$ cat src/rtl/traffic_light_monitor.sv
// Passive safety checker for the six T-junction lamp buses: encoding, sequencing,
// dwell and conflict rules, with sticky flags, first-fault id and a saturating count.
module traffic_light_monitor #(
    parameter int unsigned MIN_GREEN  = 5,
    parameter int unsigned MIN_YELLOW = 2,
    parameter int unsigned CNT_W      = 8
) (
    input  logic       clk,
    input  logic       rst,
    input  logic [2:0] w_to_e,
    input  logic [2:0] w_to_n,
    input  logic [2:0] e_to_w,
    input  logic [2:0] e_to_n,
    input  logic [2:0] n_to_e,
    input  logic [2:0] n_to_w,
    input  logic       clr_err,
    output logic       err_encoding,
    output logic       err_sequence,
    output logic       err_dwell,
    output logic       err_conflict,
    output logic       fault,
    output logic [2:0] fault_id,
    output logic [7:0] err_count
);

    typedef enum logic [2:0] {
        LAMP_RED = 3'b100,
        LAMP_YEL = 3'b010,
        LAMP_GRN = 3'b001
    } lamp_e;

    logic [2:0]       w_code     [6];
    logic [2:0]       w_prev_nxt [6];
    logic [CNT_W-1:0] w_cnt_nxt  [6];
    logic [2:0]       r_prev     [6];
    logic [CNT_W-1:0] r_cnt      [6];
    logic             r_armed;

    logic [5:0] w_enc_bad, w_seq_bad, w_dwell_bad, w_conf_lo, w_nonred;
    logic       w_any, w_fault_base;
    logic [2:0] w_new_id;
    logic [7:0] w_cnt_base;

    logic       r_err_enc, r_err_seq, r_err_dwell, r_err_conf;
    logic [2:0] r_fault_id;
    logic [7:0] r_err_count;

    assign w_code[0] = w_to_e;
    assign w_code[1] = w_to_n;
    assign w_code[2] = e_to_w;
    assign w_code[3] = e_to_n;
    assign w_code[4] = n_to_e;
    assign w_code[5] = n_to_w;

    function automatic logic [2:0] lowest_set(input logic [5:0] v);
        logic [2:0] idx;
        idx = 3'd7;
        for (int unsigned i = 0; i < 6; i++) begin
            if (v[i] && idx == 3'd7) idx = 3'(i);
        end
        return idx;
    endfunction

    always_comb begin
        for (int unsigned i = 0; i < 6; i++) begin
            w_enc_bad[i]   = !(w_code[i] == LAMP_RED || w_code[i] == LAMP_YEL || w_code[i] == LAMP_GRN);
            w_nonred[i]    = (w_code[i] == LAMP_YEL) || (w_code[i] == LAMP_GRN);
            w_seq_bad[i]   = 1'b0;
            w_dwell_bad[i] = 1'b0;
            w_prev_nxt[i]  = r_prev[i];
            w_cnt_nxt[i]   = r_cnt[i];
            // Illegal codes freeze that signal's history so the next legal code is judged against the last good one
            if (!w_enc_bad[i]) begin
                if (!r_armed || w_code[i] != r_prev[i]) begin
                    w_prev_nxt[i] = w_code[i];
                    w_cnt_nxt[i]  = CNT_W'(1);
                    if (r_armed) begin
                        if (r_prev[i] == LAMP_RED && w_code[i] == LAMP_GRN) begin
                            w_seq_bad[i] = 1'b0;
                        end else if (r_prev[i] == LAMP_GRN && w_code[i] == LAMP_YEL) begin
                            w_dwell_bad[i] = r_cnt[i] < CNT_W'(MIN_GREEN);
                        end else if (r_prev[i] == LAMP_YEL && w_code[i] == LAMP_RED) begin
                            w_dwell_bad[i] = r_cnt[i] < CNT_W'(MIN_YELLOW);
                        end else begin
                            w_seq_bad[i] = 1'b1;
                        end
                    end
                end else if (r_cnt[i] != '1) begin
                    w_cnt_nxt[i] = r_cnt[i] + CNT_W'(1);
                end
            end
        end
    end

    // Each conflict is attributed to the lower index of its pair
    assign w_conf_lo[0] = w_nonred[0] & (w_nonred[3] | w_nonred[4] | w_nonred[5]);
    assign w_conf_lo[1] = w_nonred[1] & (w_nonred[2] | w_nonred[3] | w_nonred[5]);
    assign w_conf_lo[2] = w_nonred[2] & w_nonred[5];
    assign w_conf_lo[3] = w_nonred[3] & w_nonred[5];
    assign w_conf_lo[4] = 1'b0;
    assign w_conf_lo[5] = 1'b0;

    assign w_any = |{w_enc_bad, w_conf_lo, w_seq_bad, w_dwell_bad};

    always_comb begin
        w_new_id = 3'd7;
        if (|w_enc_bad)        w_new_id = lowest_set(w_enc_bad);
        else if (|w_conf_lo)   w_new_id = lowest_set(w_conf_lo);
        else if (|w_seq_bad)   w_new_id = lowest_set(w_seq_bad);
        else if (|w_dwell_bad) w_new_id = lowest_set(w_dwell_bad);
    end

    assign w_fault_base = fault & !clr_err;
    assign w_cnt_base   = clr_err ? '0 : r_err_count;

    always_ff @(posedge clk or posedge rst) begin
        if (rst) begin
            for (int unsigned i = 0; i < 6; i++) begin
                r_prev[i] <= LAMP_RED;
                r_cnt[i]  <= '0;
            end
            r_armed     <= 1'b0;
            r_err_enc   <= 1'b0;
            r_err_seq   <= 1'b0;
            r_err_dwell <= 1'b0;
            r_err_conf  <= 1'b0;
            r_fault_id  <= 3'd7;
            r_err_count <= '0;
        end else begin
            for (int unsigned i = 0; i < 6; i++) begin
                r_prev[i] <= w_prev_nxt[i];
                r_cnt[i]  <= w_cnt_nxt[i];
            end
            r_armed     <= 1'b1;
            r_err_enc   <= (r_err_enc   & !clr_err) | (|w_enc_bad);
            r_err_seq   <= (r_err_seq   & !clr_err) | (|w_seq_bad);
            r_err_dwell <= (r_err_dwell & !clr_err) | (|w_dwell_bad);
            r_err_conf  <= (r_err_conf  & !clr_err) | (|w_conf_lo);
            if (w_any && !w_fault_base) r_fault_id <= w_new_id;
            else if (clr_err)           r_fault_id <= 3'd7;
            r_err_count <= w_cnt_base + {7'd0, (w_any && w_cnt_base != '1)};
        end
    end

    assign err_encoding = r_err_enc;
    assign err_sequence = r_err_seq;
    assign err_dwell    = r_err_dwell;
    assign err_conflict = r_err_conf;
    assign fault        = r_err_enc | r_err_seq | r_err_dwell | r_err_conf;
    assign fault_id     = r_fault_id;
    assign err_count    = r_err_count;

endmodule

$ cat config.mk
export PLATFORM = asap7
export DESIGN_NAME = traffic_light_monitor
export DESIGN_NICKNAME = d
export VERILOG_FILES = /design/src/rtl/traffic_light_monitor.sv
export SDC_FILE = /design/constraint.sdc
export NUM_CORES = 1
export LEC_CHECK = 0
export BUFFER_PORTS_ARGS = -buffer_cell BUFx2_ASAP7_75t_R
export CAP_MARGIN = 20
export CORE_MARGIN = 0.5
export CORE_UTILIZATION = 66
export CORNER = WC
export CTS_CLUSTER_SIZE = 12
export DETAILED_ROUTE_END_ITERATION = 16
export PLACE_DENSITY = 0.87
export SLEW_MARGIN = 25
export SYNTH_ARGS = -nofsm -noshare
export SYNTH_HDL_FRONTEND = slang
export SYNTH_SLANG_ARGS = --single-unit
$ cat constraint.sdc
# times in ps, capacitances in fF
create_clock -name clk -period 970 [get_ports clk]
set_input_delay 97 -clock clk [delete_from_list [all_inputs] [get_ports clk]]
set_output_delay 97 -clock clk [all_outputs]
set_load 3 [all_outputs]
==> results of run 1 <==
-- area by class of cell --
type | instances | area share, %
Clock buffer | 14 | 1.77
Inverter | 81 | 3.76
Tie cell | 83 | 3.83
Multi-Input combinational cell | 467 | 52.2
Timing Repair Buffer | 37 | 2.89
Sequential cell | 82 | 32.8
Tap cell | 84 | 2.58
Clock inverter | 2 | 0.200
-- logic make-up (layout without fill, tap and decap cells) --
group / Yosys count / in the layout / synth area share [%]
buffers and inverters: 111 / 134 / 7.52
XOR/XNOR: 35 / 35 / 6.47
AO/OA/AOI/OAI: 198 / 198 / 24.9
flip-flops: 82 / 82 / 35.6
AND/OR/NAND/NOR: 234 / 234 / 25.5
other: 1 / 83 / 0.0501
-- through the flow --
stage / hold slack, ps / std cells / area (µm²) / utilization [%] / power [W]
global placement: 88.9 / 834 / 93.0 / 71.7 / 0.000150
floorplan: 83.9 / 743 / 90.8 / - / 0.000145
CTS: 36.9 / 850 / 94.9 / 73.1 / 0.000204
finish: 27.6 / 850 / 94.9 / 73.1 / 0.000203
global route: 27.2 / 850 / 94.9 / 73.1 / 0.000211
detailed placement: 89.9 / 834 / 93.0 / 71.7 / 0.000152
-- sequential cells by signal, indices dropped and copies added (netlist names) --
| register | count |
|---|---|
| r_cnt | 48 |
| err_conflict | 1 |
| err_sequence | 1 |
| err_count | 8 |
| err_encoding | 1 |
| err_dwell | 1 |
| r_armed | 1 |
| r_prev | 18 |
| fault_id | 3 |
-- per-layer routing --
| layer | part of all wire, % | routed length [µm] |
|---|---|---|
| M4 | 9.6 | 149 |
| M5 | 1.9 | 29 |
| M2 | 35 | 546 |
| M7 | 0 | 0 |
| M3 | 53 | 834 |
| M6 | 0 | 0 |
-- synth_stat cells (all sizes together) (2+ instances only) --
| library cell | number | area, µm² |
|---|---|---|
| BUF | 30 | 3.02 |
| AND3 | 28 | 2.46 |
| AO21 | 58 | 5.09 |
| XNOR2 | 24 | 3.88 |
| OA31 | 2 | 0.437 |
| AOI211 | 4 | 0.700 |
| AO32 | 5 | 0.583 |
| AO22 | 2 | 0.262 |
| OR2 | 24 | 2.13 |
| NOR3 | 3 | 0.481 |
| OR5 | 11 | 1.33 |
| NOR2 | 28 | 2.45 |
| AND5 | 3 | 0.350 |
| INV | 81 | 3.54 |
| OAI22 | 7 | 1.02 |
| XOR2 | 11 | 1.76 |
| OR4 | 12 | 1.25 |
| OA21 | 44 | 4.49 |
| NAND2 | 35 | 3.18 |
| AND4 | 25 | 2.57 |
| AND2 | 37 | 3.41 |
| NAND3 | 2 | 0.321 |
| DFFASRHQN | 82 | 31.1 |
| OA211 | 21 | 2.45 |
| AOI21 | 19 | 2.22 |
| OAI21 | 29 | 3.38 |
| OR3 | 26 | 2.27 |
| AOI22 | 5 | 0.729 |
-- final timing paths --
| check | cells past startpoint | start | slack (ps) | end |
|---|---|---|---|---|
| worst max-delay path | 7 | r_armed | 235 | err_count[0] |
| min in group clk | 2 | clr_err | 44 | err_count[7] |
| worst min register to register | 1 | r_cnt[28] | 89 | r_cnt[28] |
| worst min-delay path | 2 | rst | 28 | r_cnt[19] |
| max in group asynchronous | 3 | rst | 709 | r_prev[14] |
| worst max register to register | 7 | r_armed | 235 | err_count[0] |
-- where the power goes --
group          total (W)  internal (W)  switching, W
clock network  0.0000519     0.0000256     0.0000263
registers      0.0000826     0.0000681     0.0000143
logic          0.0000687     0.0000346     0.0000334
-- worst max-delay path, stage by stage, from the launching register on --
cell	delay, ps
DFFASRHQNx1	172
OR4x1	127
NAND2x1	46
NOR3x1	42
OR4x1	77
OR5x2	132
NAND2x1	59
XNOR2x2	48
==> summary.md, run 1 <==
| Metric | Value |
|---|---|
| Outcome | completed |
| First-pass GRT wire length | roughly 2600 µm |
| Starting Density | 67.2% |
| Register area | just over 30 µm² |
| Ys async rst share | 100% |
| Hold Vio Cnt, Final | 0 |
| WL final | 1560 µm |
| Post-route ant nets | 0 |
| Measured slew at the worst slew-check pin | 200 ps |
| Hold Path Class | in -> async |
| Final Skew | ~7 ps |
| Worst EP required | 1038 ps |
| Global routing's busiest layer | M2 |
| Vias in the first global route | 5716 |
| Num Clock Sinks | 82 |
| Clock root cell | BUFx4 |
| DR vias | about 6300 |
| Clock latency on the worst-skew pair | 95 ps |
| Cell Area, Synth | slightly below 90 µm² |
| Slew Limit Fails | 0 |
| Initial DRC Count | around 140 |
| Pre-CTS WS | roughly 220 ps |
| Core Area | 130 µm² |
| GRT Total Usage | 12.9% |
| Multi-input logic area | between 40 and 50 µm² |
| Most frequent cells in the layout | 83 x TIEHIx1, 82 x DFFASRHQNx1, 80 x INVx1 |
| Max Fclk | 1.36 GHz |
| Power Dens Cells | between 2000 and 2500 nW/µm² |
| Die W | 12.5 µm |
| Port bufs | 36 |
| HPWL after DPL | approximately 1200 µm |
| Synth Flop Type | DFFASRHQNx1 |
| Final worst path period share | between 70% and 80% |
| Setup crit end kind | register |
| Remaining global-route overflow | 0 |
| Longest Clk Path Bufs | 2 |
| Height of the die | 12.5 µm |
| GR Util M4 | under 10% |
| Yosys synthesis warning count | 1 |
| Rows | between 40 and 50 |
| GR M3 Demand/Resource | between 20 and 30% |
| Final RePlAce weighted congestion | roughly 0.59 |
| Via density | 7.41 |
| Largest net degree at the start of global routing | 47 |
| CTS hold repair buffers | 0 |
| Area growth, synth to finish | 8.77% |
| Leak | 954 nW |
| Max H-tree Level | 3 |
| Critical path startpoint category | register |
| DRT Pass-1 Iters | 4 |
| Finish-stage setup viols | 0 |
| Total die area | about 160 µm² |
| Crit Path Category | reg -> reg |
| Fin Setup TNS | 0 ps |
| Final Worst Setup Slack | 235 ps |
| Number of distinct library cells after synthesis | 45 |
| Post_cts resized | 0 |
| RSZ-0062 raised after global routing | false |
| DRC | 0 |
| Max IR drop VDD | 1030 µV |
| Ports | 37 |
| Critical-path maximum fanout | 15 |
| Sequential share of the synthesized area | 35.6% |
| Wirelength per Cell | roughly 1.8 µm |
| Mapped Cells | 661 |
| Share of cells above drive strength 1 | 29.4% |
| Mapped Avg Cell Area | 0.132 µm² |
| #FFs+latches synth | 82 |
| Min Clock Period, post-route | approximately 740 ps |
| CTS tree | done |
| Clock-pin slew on the worst setup and hold paths | about 40 ps |
| Post-CTS Setup Inserts | 0 |
| Max cap viols | 0 |
| Layout Nets | between 700 and 800 |
| Antenna cells | 0 |
| Commonest non-fill, non-tap cell in the layout | TIEHIx1 |
| Filler cells | 660 |
| WP data arrival | about 800 ps |
| Rel. slew slack | ~38% |
| Num CTS Buffers | 9 |
| M2 usage | slightly below 30% |
(Power assumes the default switching activity.)
==> inputs of run 2 (changes only) <==
CORE_UTILIZATION = 56   (was 66)
PLACE_DENSITY = 0.79   (was 0.87)
clock period = 630 ps   (was 970 ps; I/O delays follow)
==> run 2 against run 1 <==
Compared with the run above:
- sequential power grew 45%
- clock power is 40% higher
- combinational power rose by 83%
- register-to-register slack lost 230 ps
- sequential share of layout area shrank 1.9 points
- worst setup slack lost 230 ps
- via count is 4.9% higher
- first-iteration DRC count shrank 14%
- count of clock-buffer cells in the layout down 4
- critical path type unchanged
- critical endpoint is now err_count[3]
==> summary.md, run 2 (same netlist as run 1, synthesis figures left out) <==
| Metric | Value |
|---|---|
| Die W | between 10 and 15 µm |
| Setup crit end kind | register |
| Clk pwr share | a little under a quarter |
| Max cap viols | 0 |
| Longest Clk Path Bufs | 2 |
| Fin Setup TNS | 0 ps |
| Num CTS Buffers | 9 |
| Final worst path period share | between 90% and 100% |
| Final Skew | slightly below 7 ps |
| Min Clock Period, post-route | roughly 630 ps |
| Share of cells above drive strength 1 | about 36% |
| PnR Total Power | about 0.00032 W |
| Finish-stage setup viols | 0 |
| GRT Total Usage | 11.7% |
| Height of the die | around 13 µm |
| Filler cells | ~800 |
| Worst hold slack | 7.45 ps |
| Initial DRC Count | 123 |
| Hold Vio Cnt, Final | 0 |
| Crit Path Category | reg -> reg |
| Outcome | completed |
| DRT Pass-1 Iters | 4 |
| DRC | 0 |
| Switching power | 0.000120 W |
| Layout Nets | 856 |
| Rows | between 40 and 50 |
| Critical-path maximum fanout | 7 |
| Post-route ant nets | 0 |
| Clock-pin slew on the worst setup and hold paths | ~40 ps |
| CTS tree | done |
| Largest net degree at the start of global routing | 23 |
| Starting Density | approximately 57% |
| Ports | 37 |
| Clock latency on the worst-skew pair | slightly below 100 ps |
| Antenna cells | 0 |
| Placed Cells | 910 |
| Pre-CTS WS | between 10 and 15 ps |
| Power share of the combinational group | between 30% and 40% |
| Max IR drop VDD | between 1000 and 1500 µV |
| Max Fclk | 1.60 GHz |
| Wirelength per Cell | 1.78 µm |
| First-pass GRT wire length | between 2000 and 3000 µm |
| Leak | 1050 nW |
| WL final | approximately 1700 µm |
| Final non-filler cell total | about 930 |
| Int Power | between 0.00015 and 0.0002 W |
| Core Area | roughly 150 µm² |
| Via density | 7.09 |
| Commonest non-fill, non-tap cell in the layout | BUFx2 |
| Max H-tree Level | 3 |
| Total die area | roughly 180 µm² |
| Critical path startpoint category | register |
| Hold Path Class | in -> async |
| Vias in the first global route | just over 6000 |
| RSZ-0062 raised after global routing | true |
| Rel. slew slack | 65.9% |
| R2r startpoint | r_prev[15] |
| Flop pwr share | about 38% |
| Most frequent cells in the layout | 99 x BUFx2, 83 x TIEHIx1, 82 x DFFASRHQNx1 |
| Remaining global-route overflow | 0 |
| WP data arrival | 700 ps |
| Slew Limit Fails | 0 |
| Clock root cell | BUFx4 |
| HPWL after DPL | about 1300 µm |
| Area growth, synth to finish | 15.6% |
| DR vias | 6604 |
| Measured slew at the worst slew-check pin | 109 ps |
| Num Clock Sinks | 82 |
| Worst EP required | 705 ps |
| Critical Path Start | r_prev[15] |
| Worst r2r path cells | 9 |
| Final RePlAce weighted congestion | around 0.61 |
| Port bufs | 36 |
| Final Worst Setup Slack | 4.15 ps |
| Biggest register | r_cnt |
| Max reg flops | 48 |
| Switching fraction of total power | between 30% and 40% |
| Power Dens Cells | 3150 nW/µm² |
-- run 2: cell type report --
| class | instances | area (µm²) | share of cell area [%] |
|---|---|---|---|
| clock inverter | 6 | 0.481 | 0.477 |
| sequential | 82 | 31.1 | 30.8 |
| tap | 92 | 2.68 | 2.66 |
| multi-input combinational | 467 | 49.6 | 49.1 |
| tie | 83 | 3.63 | 3.60 |
| timing repair buffer | 111 | 8.76 | 8.68 |
| clock buffer | 10 | 1.12 | 1.11 |
| inverter | 81 | 3.57 | 3.54 |
-- run 2: timing repair --
item                                   in CTS  in global routing
hold buffers                                1                  0
setup buffers                               0                  5
endpoints found under the hold margin      14                  0
setup endpoints to repair                   0                  3
resized for setup                           0                  2
-- run 2: per-stage QoR --
step / util (%) / instance area (µm²)
floorplan: - / 90.8
global placement: 63.8 / 98.3
detailed placement: 64.0 / 98.8
CTS: 65.1 / 100
global route: 65.4 / 101
finish: 65.4 / 101
-- run 2: worst paths after layout --
| check | slack (ps) | endpoint |
|---|---|---|
| hold / removal | 7 | r_prev[7] |
| hold reg to reg | 90 | r_cnt[28] |
| max in group asynchronous | 440 | r_prev[2] |
| min in group clk | 9 | err_encoding |
| setup / recovery | 4 | err_count[3] |
| setup reg to reg | 4 | err_count[3] |
-- run 2: per-layer routing --
metal  share of wire (%)  wire [µm]  vias up  track usage [%]
M1                     -          -     2563                -
M2                    34        563     3649             24.8
M3                    56        929      352             26.5
M4                   8.0        132       40             2.06
M5                   2.0         34        0             3.02
M6                     0          0        0                0
M7                     0          0        -                0
-- run 2: critical path, stage by stage (launching register included) --
cell	delay, ps
DFFASRHQNx1	120
AND2x4	44
OR5x2	88
AND2x4	36
AND3x1	27
OR4x1	63
OR5x2	112
BUFx6f	43
NAND2x1	25
AND3x2	44
-- run 2: power by group through the flow --
stage / Clock [W] / Sequential [W] / Combinational (W)
after CTS: 0.0000734 / 0.000120 / 0.000125
after global placement: 0 / 0.000122 / 0.000122
final: 0.0000725 / 0.000120 / 0.000126
after global routing: 0.0000778 / 0.000121 / 0.000132
after detailed placement: 0 / 0.000122 / 0.000125
after floorplan: 0 / 0.000125 / 0.0000984
